**config.mk**
```make
export PLATFORM = asap7
export DESIGN_NAME = alu_cmd_sequencer
export DESIGN_NICKNAME = d
export VERILOG_FILES = /design/src/rtl/alu_cmd_sequencer.sv
export SDC_FILE = /design/constraint.sdc
export NUM_CORES = 1
export LEC_CHECK = 0
export BUFFER_PORTS_ARGS = -buffer_cell BUFx2_ASAP7_75t_R
export CORE_UTILIZATION = 54
export CORNER = BC
export CTS_CLUSTER_SIZE = 14
export DETAILED_ROUTE_END_ITERATION = 12
export PLACE_DENSITY = 0.81
export SLEW_MARGIN = 20
export SYNTH_ARGS = -nofsm -noshare
export SYNTH_HDL_FRONTEND = slang
export SYNTH_SLANG_ARGS = --single-unit
```
**constraint.sdc**
```tcl
# times in ps, capacitances in fF
create_clock -name clk_i -period 210 [get_ports clk_i]
set_clock_uncertainty 10 [all_clocks]
set_input_delay 42 -clock clk_i [delete_from_list [all_inputs] [get_ports clk_i]]
set_output_delay 42 -clock clk_i [all_outputs]
set_load 5 [all_outputs]
```
**src/rtl/alu_cmd_sequencer.sv**
```systemverilog
// alu_cmd_sequencer: collects (op, A, B) byte triples from an input stream,
// issues one ALU command at a time with a start strobe, waits for done (with
// optional timeout) and returns each result on an output stream.
module alu_cmd_sequencer #(
   parameter int unsigned ITEM_WIDTH     = 8,
   parameter int unsigned OP_WIDTH       = 3,
   parameter int unsigned RES_WIDTH      = 16,
   parameter int unsigned TIMEOUT_CYCLES = 255,
   parameter int unsigned CNT_WIDTH      = 16
) (
   input  logic                  clk_i,
   input  logic                  reset_i,
   input  logic                  s_tvalid,
   output logic                  s_tready,
   input  logic [ITEM_WIDTH-1:0] s_tdata,
   input  logic                  s_tlast,
   output logic [ITEM_WIDTH-1:0] A_s,
   output logic [ITEM_WIDTH-1:0] B_s,
   output logic [OP_WIDTH-1:0]   op_s,
   output logic                  start,
   input  logic                  done,
   input  logic [RES_WIDTH-1:0]  res_i,
   output logic                  m_tvalid,
   input  logic                  m_tready,
   output logic [RES_WIDTH-1:0]  m_tdata,
   output logic                  m_tlast,
   output logic [CNT_WIDTH-1:0]  cmd_cnt_o,
   output logic                  err_o
);

   localparam int unsigned TO_W = (TIMEOUT_CYCLES < 2) ? 1 : $clog2(TIMEOUT_CYCLES + 1);

   typedef enum logic [2:0] {
      GET_OP,
      GET_A,
      GET_B,
      ISSUE,
      WAIT_DONE,
      PUSH_RES
   } state_t;

   state_t                r_state;
   state_t                w_state_nxt;
   logic                  r_active;
   logic [OP_WIDTH-1:0]   r_op;
   logic [ITEM_WIDTH-1:0] r_a;
   logic [ITEM_WIDTH-1:0] r_b;
   logic                  r_last;
   logic [RES_WIDTH-1:0]  r_result;
   logic [CNT_WIDTH-1:0]  r_cnt;
   logic                  r_err;
   logic [TO_W-1:0]       r_to_cnt;

   logic w_in_beat;
   logic w_frame_err;
   logic w_done_take;
   logic w_timeout;
   logic w_out_beat;
   logic w_to_hit;

   // Expiry fires in the WAIT_DONE cycle whose count completes TIMEOUT_CYCLES cycles.
   assign w_to_hit = (TIMEOUT_CYCLES != 0) && ((32'(r_to_cnt) + 32'd1) == TIMEOUT_CYCLES);

   assign A_s       = r_a;
   assign B_s       = r_b;
   assign op_s      = r_op;
   assign m_tdata   = r_result;
   assign m_tlast   = m_tvalid & r_last;
   assign cmd_cnt_o = r_cnt;
   assign err_o     = r_err;

   // State register.
   always_ff @(posedge clk_i or negedge reset_i) begin
      if (!reset_i) r_state <= GET_OP;
      else          r_state <= w_state_nxt;
   end

   // Next-state decode and handshake outputs; r_active keeps s_tready low while in reset.
   always_comb begin
      w_state_nxt = r_state;
      s_tready    = 1'b0;
      start       = 1'b0;
      m_tvalid    = 1'b0;
      w_in_beat   = 1'b0;
      w_frame_err = 1'b0;
      w_done_take = 1'b0;
      w_timeout   = 1'b0;
      w_out_beat  = 1'b0;
      case (r_state)
         GET_OP: begin
            s_tready  = r_active;
            w_in_beat = s_tvalid & r_active;
            if (w_in_beat) begin
               if (s_tlast) w_frame_err = 1'b1;
               else         w_state_nxt = GET_A;
            end
         end
         GET_A: begin
            s_tready  = r_active;
            w_in_beat = s_tvalid & r_active;
            if (w_in_beat) begin
               if (s_tlast) begin
                  w_frame_err = 1'b1;
                  w_state_nxt = GET_OP;
               end else begin
                  w_state_nxt = GET_B;
               end
            end
         end
         GET_B: begin
            s_tready  = r_active;
            w_in_beat = s_tvalid & r_active;
            if (w_in_beat) w_state_nxt = ISSUE;
         end
         ISSUE: begin
            start       = 1'b1;
            w_state_nxt = WAIT_DONE;
         end
         WAIT_DONE: begin
            if (done) begin
               w_done_take = 1'b1;
               w_state_nxt = PUSH_RES;
            end else if (w_to_hit) begin
               w_timeout   = 1'b1;
               w_state_nxt = PUSH_RES;
            end
         end
         PUSH_RES: begin
            m_tvalid = 1'b1;
            if (m_tready) begin
               w_out_beat  = 1'b1;
               w_state_nxt = GET_OP;
            end
         end
         default: w_state_nxt = GET_OP;
      endcase
   end

   // Datapath: operand capture, result capture, counters and sticky error.
   always_ff @(posedge clk_i or negedge reset_i) begin
      if (!reset_i) begin
         r_active <= 1'b0;
         r_op     <= '0;
         r_a      <= '0;
         r_b      <= '0;
         r_last   <= 1'b0;
         r_result <= '0;
         r_cnt    <= '0;
         r_err    <= 1'b0;
         r_to_cnt <= '0;
      end else begin
         r_active <= 1'b1;
         case (r_state)
            GET_OP: if (w_in_beat && !s_tlast) r_op <= s_tdata[OP_WIDTH-1:0];
            GET_A:  if (w_in_beat && !s_tlast) r_a <= s_tdata;
            GET_B: begin
               if (w_in_beat) begin
                  r_b    <= s_tdata;
                  r_last <= s_tlast;
               end
            end
            default: ;
         endcase
         if (w_frame_err || w_timeout) r_err <= 1'b1;
         if (w_done_take)    r_result <= res_i;
         else if (w_timeout) r_result <= '1;
         if (w_out_beat) r_cnt <= r_cnt + CNT_WIDTH'(1);
         if ((r_state == WAIT_DONE) && (w_state_nxt == WAIT_DONE) && (TIMEOUT_CYCLES != 0))
            r_to_cnt <= r_to_cnt + TO_W'(1);
         else
            r_to_cnt <= '0;
      end
   end

endmodule

```
==> run_summary.xml, run 1 <==
<?xml version="1.0" encoding="UTF-8"?>
<metrics>
  <group name="power_and_ir_drop">
    <metric name="power.sequential.fraction" unit="">0.366</metric>
    <metric name="power.share.switching" unit="">0.392</metric>
    <metric name="power" unit="mW">2.11</metric>
    <metric name="power.net_switching" unit="mW">0.828</metric>
    <metric name="internal_power" unit="mW">1.29</metric>
    <metric name="worst_ir_drop_vdd" unit="mV">10.6</metric>
    <metric name="total_leakage_power" unit="nW">30.2</metric>
    <metric name="p_clk_frac" unit="">0.155</metric>
    <metric name="power_per_cell_area" unit="mW/mm²">34700</metric>
    <metric name="share_comb_of_total_power" unit="">0.479</metric>
  </group>
  <group name="worst_setup_path">
    <metric name="cp_slowest_cell" unit="">DFFASRHQNx1_ASAP7_75t_R</metric>
    <metric name="cpPeakStageDelay" unit="ps">50</metric>
    <metric name="crit_buf_inv" unit="">2</metric>
    <metric name="critical-path-top-delay-family" unit="">flip-flops</metric>
    <metric name="critPathRequiredTime" unit="ps">158</metric>
    <metric name="worstSetupStartpointType" unit="">flip-flop</metric>
    <metric name="crit_path_end_kind" unit="">output pin</metric>
    <metric name="crit_type" unit="">reg -&gt; out</metric>
    <metric name="crit_path_cell_trace" unit="">INVx2 &gt; OR3x2 &gt; NOR2x1 &gt; BUFx3</metric>
    <metric name="critical_path_arrival" unit="ps">160</metric>
    <metric name="largest_fanout_on_the_critical_path" unit="">4</metric>
  </group>
  <group name="synth">
    <metric name="post_synthesis_cell_type_count" unit="">27</metric>
    <metric name="postSynth.topFlopCell" unit="">DFFASRHQNx1_ASAP7_75t_R</metric>
    <metric name="syn-mean-instance-area" unit="µm²">0.153</metric>
    <metric name="syn-cell-area" unit="µm²">45.7</metric>
    <metric name="instance_count_of_the_mapped_netlist" unit="">298</metric>
    <metric name="yosysTopAreaCell" unit="">DFFASRHQNx1_ASAP7_75t_R</metric>
    <metric name="synth-warning-count" unit="">1</metric>
    <metric name="yosysSeqAreaShare" unit="">0.540</metric>
    <metric name="postSynth.asyncResetShare" unit="">1.00</metric>
    <metric name="yosys.area.top_type_share" unit="">0.540</metric>
    <metric name="most_used_standard_cell_by_instance_count_after_synthesis" unit="">DFFASRHQNx1_ASAP7_75t_R</metric>
    <metric name="synth_commonest_cells" unit="">DFFASRHQNx1_ASAP7_75t_R (65), INVx1_ASAP7_75t_R (61), NAND2x1_ASAP7_75t_R (35)</metric>
    <metric name="postSynthRegisterBits" unit="">65</metric>
    <metric name="ys_top_cells_by_area" unit="">DFFASRHQNx1_ASAP7_75t_R (54%), NAND2x1_ASAP7_75t_R (6.7%), INVx1_ASAP7_75t_R (5.8%), OA22x2_ASAP7_75t_R (5.1%), OA21x2_ASAP7_75t_R (4.5%)</metric>
  </group>
  <group name="detailed_routing">
    <metric name="avgRoutedWirePerCell" unit="µm">1.56</metric>
    <metric name="post_detailed_route_count_of_antenna_violating_nets" unit="">0</metric>
    <metric name="detailroute.via_count" unit="">3353</metric>
    <metric name="via_per_inst" unit="">5.96</metric>
    <metric name="post-route-drc-count" unit="">0</metric>
    <metric name="drt-pass1-iter-count" unit="">3</metric>
    <metric name="wirelength" unit="µm">880</metric>
    <metric name="initialDrtViolationCount" unit="">96</metric>
  </group>
  <group name="global_route">
    <metric name="grt_overflow" unit="">0</metric>
    <metric name="pin_count_of_the_biggest_net_entering_global_routing" unit="">33</metric>
    <metric name="grt.busiest_layer" unit="">M3</metric>
    <metric name="first_global_vias" unit="">3263</metric>
    <metric name="grt.total_usage" unit="">0.0889</metric>
    <metric name="groute.layer.m2.usage" unit="">0.179</metric>
    <metric name="grtUsagem3" unit="">0.185</metric>
    <metric name="grt.m4_usage" unit="">0.0308</metric>
    <metric name="grt_pass1_wl" unit="µm">1430</metric>
  </group>
  <group name="sta">
    <metric name="worst_slew_pin_slew" unit="ps">90.0</metric>
    <metric name="fmax" unit="MHz">4720</metric>
    <metric name="final_hold_viol_count" unit="">0</metric>
    <metric name="setup_repair_after_global_routing_missed_its_margin" unit="">true</metric>
    <metric name="period_share" unit="">1.01</metric>
    <metric name="worst_relative_slew_slack" unit="">0.719</metric>
    <metric name="setup-violations-final" unit="">3</metric>
    <metric name="post-route-min-period" unit="ps">212</metric>
    <metric name="report.final.slew_viol_count" unit="">0</metric>
    <metric name="setup_ws" unit="ps">-1.93</metric>
  </group>
  <group name="clocking">
    <metric name="worst_setup_hold_path_clk_slew" unit="ps">22</metric>
    <metric name="clk_latency" unit="ps">45</metric>
    <metric name="ctsHtreeMaxLevel" unit="">3</metric>
    <metric name="clock-sinks" unit="">65</metric>
    <metric name="cts_inserted_buffers" unit="">9</metric>
    <metric name="cts_root_buf" unit="">BUFx2_ASAP7_75t_R</metric>
    <metric name="clock_path_buffers" unit="">2</metric>
    <metric name="tritoncts" unit="">built</metric>
  </group>
  <group name="cells_and_area">
    <metric name="area.growth.synth_to_final" unit="%">33.5</metric>
    <metric name="final.fill_count" unit="">413</metric>
    <metric name="post-route-util" unit="">0.750</metric>
    <metric name="antenna_cells" unit="">0</metric>
    <metric name="area_of_the_multi_input_gates" unit="µm²">16.9</metric>
    <metric name="seq_area" unit="µm²">24.6</metric>
    <metric name="drive_above_1_share" unit="">0.437</metric>
    <metric name="fin_cells" unit="">563</metric>
    <metric name="layout.cell_area.non_filler" unit="µm²">60.9</metric>
    <metric name="nets" unit="">522</metric>
  </group>
  <group name="floorplanning">
    <metric name="core_area" unit="µm²">81.3</metric>
    <metric name="placementRows" unit="">33</metric>
    <metric name="num_io_pins" unit="">86</metric>
    <metric name="die_y" unit="µm">11.2</metric>
    <metric name="die_area" unit="µm²">125</metric>
    <metric name="initial_core_util" unit="">0.561</metric>
    <metric name="die_w" unit="µm">11.2</metric>
  </group>
  <group name="hold_path">
    <metric name="hold_class" unit="">in -&gt; reg</metric>
  </group>
  <group name="outcome">
    <metric name="outcome" unit="">finished with violations</metric>
    <metric name="violations" unit="">setup timing</metric>
  </group>
  <group name="placement">
    <metric name="place.port_buffers" unit="">85</metric>
    <metric name="detailed_place.area" unit="µm²">56.9</metric>
    <metric name="gp_congestion" unit="">0.524</metric>
    <metric name="detailedPlacementHpwl" unit="µm">640</metric>
    <metric name="place_inst" unit="">517</metric>
  </group>
  <group name="flow_run">
    <metric name="cap_violations" unit="">0</metric>
  </group>
</metrics>
cells in the final DEF, fill, tap and decap left out, types with 2 or more instances in the layout:
master                     n
NOR2x1_ASAP7_75t_R         3
AND3x1_ASAP7_75t_R         8
XNOR2x2_ASAP7_75t_R       12
DFFASRHQNx1_ASAP7_75t_R   65
BUFx3_ASAP7_75t_R         22
OAI21x1_ASAP7_75t_R        4
OA22x2_ASAP7_75t_R        16
OR3x1_ASAP7_75t_R         19
BUFx6f_ASAP7_75t_R         4
XOR2x2_ASAP7_75t_R         2
OR2x2_ASAP7_75t_R          6
TIEHIx1_ASAP7_75t_R       66
OA21x2_ASAP7_75t_R        20
INVx1_ASAP7_75t_R         60
BUFx2_ASAP7_75t_R        117
NAND2x1_ASAP7_75t_R       35
OA211x2_ASAP7_75t_R        2
OR5x1_ASAP7_75t_R         10
AND2x2_ASAP7_75t_R         6
BUFx8_ASAP7_75t_R          3
OR4x1_ASAP7_75t_R          6
state kept, by name, indices dropped and copies added (netlist names):
register / count
err_o: 1
r_last: 1
m_tdata: 16
r_to_cnt: 8
cmd_cnt_o: 16
r_active: 1
A_s: 8
r_state: 3
op_s: 3
B_s: 8
layout make-up:
| class | count | area share |
|---|---|---|
| inverter | 61 | 0.0440 |
| sequential | 65 | 0.404 |
| multi-input combinational | 157 | 0.278 |
| clock inverter | 1 | 0.00120 |
| tap | 66 | 0.0316 |
| timing repair buffer | 132 | 0.168 |
| clock buffer | 15 | 0.0256 |
| tie | 66 | 0.0474 |
layer usage:
metal,up-vias,wire length [µm]
M1,1282,-
M2,1780,287
M3,232,444
M4,59,101
M5,0,47
M6,0,0
M7,-,0
final timing paths:
path | start | to | slack, ps | depth (start not counted)
min reg2reg | cmd_cnt_o[5] | cmd_cnt_o[5] | 38 | 2
max | r_state[1] | m_tlast | -2 | 4
min | s_tlast | r_last | 5 | 2
max reg2reg | r_state[2] | B_s[2] | 8 | 6
min in group asynchronous | reset_i | A_s[6] | 8 | 2
max in group asynchronous | reset_i | B_s[2] | 119 | 3
logic make-up (layout without fill, tap and decap cells):
group | count (synthesis) | after routing | share of synthesized area
AOI/OAI and AO/OA | 43 | 43 | 0.113
xor gates and xnor gates | 15 | 15 | 0.0530
buffers and inverters | 75 | 209 | 0.0885
DFF | 65 | 65 | 0.540
other | 1 | 66 | 0.000958
and+or+nand+nor | 99 | 99 | 0.205
power groups by stage:
stage,Clock (mW),Combinational [mW],Sequential (mW)
6_report,0.327,1.01,0.775
5_1_grt,0.343,1.05,0.783
4_1_cts,0.327,1.01,0.774
3_5_place_dp,0,0.972,0.792
3_3_place_gp,0,0.964,0.789
2_1_floorplan,0,0.729,0.781
through the flow:
step	setup slack (ps)	TNS [ps]	hold WS [ps]
2_1_floorplan	10.8	0	15.1
3_3_place_gp	17.9	0	36.7
3_5_place_dp	15.9	0	37.5
4_1_cts	-0.774	-0.774	0.261
5_1_grt	-7.28	-24.8	1.69
6_report	-1.93	-3.53	4.66
timing repair:
| action | 4_1_cts | 5_1_grt |
|---|---|---|
| pin swaps | 1 | 0 |
| endpoints found under the setup margin | 4 | 4 |
| endpoints found under the hold margin | 32 | 6 |
| hold buffers | 21 | 4 |
| resized for setup | 8 | 0 |
| setup buffers | 4 | 1 |
(Power assumes the default switching activity.)
==> inputs of run 2 (changes only) <==
--- a/config.mk
+++ b/config.mk
@@ -6,11 +6,13 @@
 export NUM_CORES = 1
 export LEC_CHECK = 0
 export BUFFER_PORTS_ARGS = -buffer_cell BUFx2_ASAP7_75t_R
+export CAP_MARGIN = 20
 export CORE_UTILIZATION = 54
 export CORNER = BC
 export CTS_CLUSTER_SIZE = 14
 export DETAILED_ROUTE_END_ITERATION = 12
 export PLACE_DENSITY = 0.81
+export RECOVER_POWER = 50
 export SLEW_MARGIN = 20
 export SYNTH_ARGS = -nofsm -noshare
 export SYNTH_HDL_FRONTEND = slang
==> run 2 against run 1 <==
Effect of this change:
- the flow still finishes with violations (setup timing)
- die area stayed put
- global-route usage stayed put
- largest cell class unchanged
- routed wire length is 0.11% higher
- critical endpoint unchanged
- fmax hardly changed
- cell count stayed put
- non-clock buffer count stayed put
==> run_summary.xml, run 2 (synthesis results as in run 1) <==
<?xml version="1.0" encoding="UTF-8"?>
<metrics>
  <group name="outcome">
    <metric name="outcome" unit="">finished with violations</metric>
    <metric name="violations" unit="">setup timing</metric>
  </group>
  <group name="cells_and_area">
    <metric name="antenna_cells" unit="">0</metric>
    <metric name="final.fill_count" unit="">413</metric>
    <metric name="layout.cell_area.non_filler" unit="µm²">60.8</metric>
    <metric name="final_common_cell" unit="">BUFx2_ASAP7_75t_R</metric>
    <metric name="nets" unit="">522</metric>
    <metric name="commonest_non_fill_non_tap_cells_in_the_layout" unit="">BUFx2_ASAP7_75t_R (119), TIEHIx1_ASAP7_75t_R (66), DFFASRHQNx1_ASAP7_75t_R (65)</metric>
    <metric name="area.growth.synth_to_final" unit="%">33.2</metric>
    <metric name="drive_above_1_share" unit="">0.437</metric>
    <metric name="fin_cells" unit="">563</metric>
  </group>
  <group name="sta">
    <metric name="fmax" unit="MHz">4720</metric>
    <metric name="final_hold_viol_count" unit="">0</metric>
    <metric name="report.final.slew_viol_count" unit="">0</metric>
    <metric name="setup-violations-final" unit="">3</metric>
    <metric name="worst_relative_slew_slack" unit="">0.735</metric>
    <metric name="period_share" unit="">1.01</metric>
    <metric name="worst_slew_pin_slew" unit="ps">84.9</metric>
    <metric name="setup_repair_after_global_routing_missed_its_margin" unit="">true</metric>
    <metric name="worst_hold_margin" unit="ps">4.66</metric>
    <metric name="setup_total_negative_slack" unit="ps">-3.53</metric>
    <metric name="post-route-min-period" unit="ps">212</metric>
    <metric name="setup_ws" unit="ps">-1.93</metric>
  </group>
  <group name="floorplanning">
    <metric name="initial_core_util" unit="">0.561</metric>
    <metric name="placementRows" unit="">33</metric>
    <metric name="die_y" unit="µm">11.2</metric>
    <metric name="die_w" unit="µm">11.2</metric>
    <metric name="die_area" unit="µm²">125</metric>
    <metric name="num_io_pins" unit="">86</metric>
    <metric name="core_area" unit="µm²">81.3</metric>
  </group>
  <group name="worst_setup_path">
    <metric name="critical_path_arrival" unit="ps">160</metric>
    <metric name="crit_type" unit="">reg -&gt; out</metric>
    <metric name="critical-path-top-delay-family" unit="">flip-flops</metric>
    <metric name="largest_fanout_on_the_critical_path" unit="">4</metric>
    <metric name="cp_slowest_cell" unit="">DFFASRHQNx1_ASAP7_75t_R</metric>
    <metric name="crit_buf_inv" unit="">2</metric>
    <metric name="cpPeakStageDelay" unit="ps">50</metric>
    <metric name="worstSetupStartpointType" unit="">flip-flop</metric>
    <metric name="critPathRequiredTime" unit="ps">158</metric>
    <metric name="crit_path_end_kind" unit="">output pin</metric>
    <metric name="crit_path_cell_trace" unit="">INVx2 &gt; OR3x2 &gt; NOR2x1 &gt; BUFx3</metric>
  </group>
  <group name="power_and_ir_drop">
    <metric name="total_leakage_power" unit="nW">30.1</metric>
    <metric name="power_per_cell_area" unit="mW/mm²">34800</metric>
    <metric name="worst_ir_drop_vdd" unit="mV">10.6</metric>
  </group>
  <group name="detailed_routing">
    <metric name="post-route-drc-count" unit="">0</metric>
    <metric name="drt-pass1-iter-count" unit="">3</metric>
    <metric name="avgRoutedWirePerCell" unit="µm">1.56</metric>
    <metric name="detailroute.via_count" unit="">3354</metric>
    <metric name="post_detailed_route_count_of_antenna_violating_nets" unit="">0</metric>
    <metric name="initialDrtViolationCount" unit="">92</metric>
    <metric name="amount_of_wire_on_m4_after_detailed_routing" unit="µm">100</metric>
    <metric name="wire_length_on_m2" unit="µm">288</metric>
    <metric name="wirelength" unit="µm">881</metric>
    <metric name="dr_wl_m3" unit="µm">445</metric>
    <metric name="via_per_inst" unit="">5.96</metric>
  </group>
  <group name="clocking">
    <metric name="ctsHtreeMaxLevel" unit="">3</metric>
    <metric name="cts_root_buf" unit="">BUFx2_ASAP7_75t_R</metric>
    <metric name="tritoncts" unit="">built</metric>
    <metric name="worst_setup_hold_path_clk_slew" unit="ps">22</metric>
    <metric name="clock-sinks" unit="">65</metric>
    <metric name="clk_latency" unit="ps">45</metric>
    <metric name="cts_inserted_buffers" unit="">9</metric>
    <metric name="clock_path_buffers" unit="">2</metric>
  </group>
  <group name="placement">
    <metric name="place_inst" unit="">517</metric>
    <metric name="detailedPlacementHpwl" unit="µm">640</metric>
    <metric name="placement.setup.worst_slack" unit="ps">15.9</metric>
    <metric name="place.port_buffers" unit="">85</metric>
    <metric name="detailed_place.area" unit="µm²">56.9</metric>
    <metric name="gp_congestion" unit="">0.524</metric>
  </group>
  <group name="global_route">
    <metric name="grt_pass1_wl" unit="µm">1430</metric>
    <metric name="grt.total_usage" unit="">0.0889</metric>
    <metric name="pin_count_of_the_biggest_net_entering_global_routing" unit="">33</metric>
    <metric name="first_global_vias" unit="">3263</metric>
    <metric name="grt_overflow" unit="">0</metric>
  </group>
  <group name="hold_path">
    <metric name="hold_class" unit="">in -&gt; reg</metric>
  </group>
  <group name="flow_run">
    <metric name="cap_violations" unit="">0</metric>
  </group>
</metrics>
## run 2: cell count changes in the layout (fill, tap and decap cells not counted)
cell / before / now
BUFx2_ASAP7_75t_R: 117 / 119
BUFx6f_ASAP7_75t_R: 4 / 2
## run 2: worst paths after layout
path                              startpoint           end  slack (ps)  depth (start not counted)
worst max-delay path              r_state[1]       m_tlast          -2                          4
worst min-delay path                 s_tlast        r_last           5                          2
worst max register to register    r_state[2]        B_s[2]           8                          6
worst min register to register  cmd_cnt_o[5]  cmd_cnt_o[5]          38                          2
max in group asynchronous            reset_i        B_s[2]         104                          3
min in group asynchronous            reset_i        A_s[6]           7                          2
## run 2: timing repair
item                                    4_1_cts  5_1_grt
hold buffers                                 21        4
endpoints found under the setup margin        4        4
pin swaps                                     1        0
gates resized for setup                       8        0
setup buffers                                 4        1
endpoints found under the hold margin        32        6
## run 2: routing by layer
layer,global-route usage,share of wire,up-vias
M1,-,-,1282
M2,0.179,0.33,1783
M3,0.185,0.51,230
M4,0.0308,0.11,59
M5,0.0425,0.053,0
M6,0,0,0
M7,0,0,-
## run 2: final cells by class
type	instances	area [µm²]	share of cell area
well taps	66	1.92	0.0317
inverters	61	2.68	0.0441
multi-input cells	157	16.9	0.279
flip-flops and latches	65	24.6	0.405
tie cells	66	2.89	0.0475
clock buffers	15	1.56	0.0257
repair buffers	132	10.1	0.166
clock inverters	1	0.0729	0.00120
## run 2: per-stage QoR
| stage | util | power, mW |
|---|---|---|
| floorplan | - | 1.51 |
| global placement | 0.700 | 1.75 |
| detailed placement | 0.700 | 1.76 |
| CTS | 0.745 | 2.11 |
| global route | 0.748 | 2.18 |
| finish | 0.748 | 2.11 |
## run 2: worst reg2reg max path: stages, from the launching register on
cell and delay, ps:
DFFASRHQNx1_ASAP7_75t_R 53, BUFx3_ASAP7_75t_R 20, INVx1_ASAP7_75t_R 14, OR5x1_ASAP7_75t_R 38, BUFx3_ASAP7_75t_R 25, NAND2x1_ASAP7_75t_R 14
OA21x2_ASAP7_75t_R 16
## run 2: report_power, final
group          internal, mW  switching [mW]
Combinational         0.456           0.556
Sequential            0.662           0.113
Clock                 0.167           0.160
==> inputs of run 3 (changes only) <==
--- a/config.mk
+++ b/config.mk
@@ -7,11 +7,10 @@
 export LEC_CHECK = 0
 export BUFFER_PORTS_ARGS = -buffer_cell BUFx2_ASAP7_75t_R
 export CAP_MARGIN = 20
-export CORE_UTILIZATION = 54
+export CORE_UTILIZATION = 40
 export CORNER = BC
 export CTS_CLUSTER_SIZE = 14
 export DETAILED_ROUTE_END_ITERATION = 12
-export PLACE_DENSITY = 0.81
 export RECOVER_POWER = 50
 export SLEW_MARGIN = 20
 export SYNTH_ARGS = -nofsm -noshare
==> run 3 against run 2 <==
Effect of this change:
- largest power group unchanged
- sequential power is essentially flat
- via count shrank 3.0%
- power shrank 0.31%
- fmax shrank 0.48%
- the flow still finishes with violations (setup timing)
- worst hold slack lost 1.8 ps
- final area grew 0.24%
- register-to-register slack is essentially flat
==> run_summary.xml, run 3 (synthesis results as in run 1) <==
<?xml version="1.0" encoding="UTF-8"?>
<metrics>
  <group name="outcome">
    <metric name="outcome" unit="">finished with violations</metric>
    <metric name="violations" unit="">setup timing</metric>
  </group>
  <group name="power_and_ir_drop">
    <metric name="power" unit="mW">2.11</metric>
    <metric name="worst_ir_drop_vdd" unit="mV">11.6</metric>
    <metric name="power_per_cell_area" unit="mW/mm²">34600</metric>
    <metric name="total_leakage_power" unit="nW">30.1</metric>
  </group>
  <group name="global_route">
    <metric name="grt.total_usage" unit="">0.0662</metric>
    <metric name="first_global_vias" unit="">3150</metric>
    <metric name="grt_overflow" unit="">0</metric>
    <metric name="pin_count_of_the_biggest_net_entering_global_routing" unit="">66</metric>
    <metric name="grt_pass1_wl" unit="µm">1410</metric>
  </group>
  <group name="detailed_routing">
    <metric name="via_per_inst" unit="">5.69</metric>
    <metric name="post-route-drc-count" unit="">0</metric>
    <metric name="avgRoutedWirePerCell" unit="µm">1.48</metric>
    <metric name="wirelength" unit="µm">844</metric>
    <metric name="initialDrtViolationCount" unit="">105</metric>
    <metric name="detailroute.via_count" unit="">3252</metric>
    <metric name="drt-pass1-iter-count" unit="">3</metric>
    <metric name="post_detailed_route_count_of_antenna_violating_nets" unit="">0</metric>
  </group>
  <group name="worst_setup_path">
    <metric name="crit_type" unit="">reg -&gt; out</metric>
    <metric name="cpPeakStageDelay" unit="ps">54</metric>
    <metric name="crit_buf_inv" unit="">2</metric>
    <metric name="crit_path_cell_trace" unit="">INVx1 &gt; AND3x1 &gt; BUFx3</metric>
    <metric name="critical-path-top-delay-family" unit="">flip-flops</metric>
    <metric name="critical_path_arrival" unit="ps">161</metric>
    <metric name="worstSetupStartpointType" unit="">flip-flop</metric>
    <metric name="largest_fanout_on_the_critical_path" unit="">5</metric>
    <metric name="critPathRequiredTime" unit="ps">158</metric>
    <metric name="crit_path_end_kind" unit="">output pin</metric>
    <metric name="cp_slowest_cell" unit="">DFFASRHQNx1_ASAP7_75t_R</metric>
  </group>
  <group name="floorplanning">
    <metric name="num_io_pins" unit="">86</metric>
    <metric name="die_area" unit="µm²">161</metric>
    <metric name="placementRows" unit="">39</metric>
    <metric name="die_w" unit="µm">12.7</metric>
    <metric name="die_y" unit="µm">12.7</metric>
    <metric name="core_area" unit="µm²">112</metric>
    <metric name="initial_core_util" unit="">0.408</metric>
  </group>
  <group name="clocking">
    <metric name="cts_inserted_buffers" unit="">9</metric>
    <metric name="tritoncts" unit="">built</metric>
    <metric name="clock_path_buffers" unit="">2</metric>
    <metric name="clock-sinks" unit="">65</metric>
    <metric name="clk_latency" unit="ps">45</metric>
    <metric name="worst_setup_hold_path_clk_slew" unit="ps">16</metric>
    <metric name="ctsHtreeMaxLevel" unit="">3</metric>
    <metric name="cts_root_buf" unit="">BUFx4_ASAP7_75t_R</metric>
  </group>
  <group name="sta">
    <metric name="fmax" unit="MHz">4700</metric>
    <metric name="period_share" unit="">1.01</metric>
    <metric name="report.final.slew_viol_count" unit="">0</metric>
    <metric name="setup_ws" unit="ps">-2.95</metric>
    <metric name="worst_hold_margin" unit="ps">2.84</metric>
    <metric name="setup-violations-final" unit="">3</metric>
    <metric name="worst_relative_slew_slack" unit="">0.311</metric>
    <metric name="setup_total_negative_slack" unit="ps">-5.88</metric>
    <metric name="worst_slew_pin_slew" unit="ps">220</metric>
    <metric name="post-route-min-period" unit="ps">213</metric>
    <metric name="setup_repair_after_global_routing_missed_its_margin" unit="">true</metric>
    <metric name="final_hold_viol_count" unit="">0</metric>
  </group>
  <group name="cells_and_area">
    <metric name="nets" unit="">520</metric>
    <metric name="layout.cell_area.non_filler" unit="µm²">60.9</metric>
    <metric name="antenna_cells" unit="">0</metric>
    <metric name="drive_above_1_share" unit="">0.431</metric>
    <metric name="final_common_cell" unit="">BUFx2_ASAP7_75t_R</metric>
    <metric name="fin_cells" unit="">572</metric>
    <metric name="area.growth.synth_to_final" unit="%">33.5</metric>
    <metric name="commonest_non_fill_non_tap_cells_in_the_layout" unit="">BUFx2_ASAP7_75t_R (107), TIEHIx1_ASAP7_75t_R (66), DFFASRHQNx1_ASAP7_75t_R (65)</metric>
    <metric name="post-route-util" unit="">0.544</metric>
  </group>
  <group name="flow_run">
    <metric name="cap_violations" unit="">0</metric>
  </group>
  <group name="placement">
    <metric name="place_inst" unit="">528</metric>
    <metric name="place.port_buffers" unit="">85</metric>
    <metric name="placement.setup.worst_slack" unit="ps">10.2</metric>
    <metric name="detailed_place.area" unit="µm²">57.1</metric>
    <metric name="detailedPlacementHpwl" unit="µm">611</metric>
    <metric name="gp_congestion" unit="">0.520</metric>
  </group>
  <group name="hold_path">
    <metric name="hold_class" unit="">in -&gt; reg</metric>
  </group>
</metrics>
==> run 3: changes by cell type in the layout (fill, tap and decap cells not counted) <==
cell | previous run | this run
BUFx12_ASAP7_75t_R | 1 | 0
BUFx2_ASAP7_75t_R | 119 | 107
BUFx3_ASAP7_75t_R | 22 | 23
BUFx4_ASAP7_75t_R | 0 | 9
BUFx8_ASAP7_75t_R | 3 | 2
INVx1_ASAP7_75t_R | 60 | 61
INVx2_ASAP7_75t_R | 1 | 0
INVx4_ASAP7_75t_R | 0 | 1
==> run 3: path summary, 6_finish.rpt <==
kind / from / end / slack, ps / cells past startpoint
max: r_state[0] / start / -3 / 3
min: s_tdata[1] / B_s[1] / 3 / 2
max reg2reg: r_state[0] / cmd_cnt_o[8] / 8 / 4
min reg2reg: cmd_cnt_o[5] / cmd_cnt_o[5] / 37 / 2
max in group asynchronous: reset_i / m_tdata[6] / 106 / 2
min in group asynchronous: reset_i / cmd_cnt_o[11] / 37 / 2
==> run 3: area by class of cell <==
cell class,instances,area [µm²]
multi-input combinational,157,16.9
tie,66,2.89
inverter,61,2.67
timing repair buffer,130,9.96
tap,78,2.27
sequential,65,24.6
clock buffer,13,1.41
fill,608,51.1
clock inverter,2,0.160
==> run 3: report_power, final <==
group	leakage, nW	switching, mW	internal (mW)	total (mW)
clock network	1.19	0.163	0.162	0.325
registers	7.72	0.109	0.666	0.775
logic	21.2	0.551	0.455	1.01
==> run 3: timing repair <==
action / 4_1_cts / 5_1_grt
hold endpoints to repair: 21 / 1
resized for setup: 5 / 2
setup buffers: 7 / 0
endpoints found under the setup margin: 4 / 4
pin swaps: 1 / 1
hold buffers: 21 / 1
==> run 3: routing by layer <==
layer	GRT usage	wire length [µm]	vias to the layer above
M3	0.123	385	162
M5	0.0337	51	0
M1	-	-	1277
M7	0	0	-
M6	0	0	0
M2	0.146	335	1753
M4	0.0260	72	60
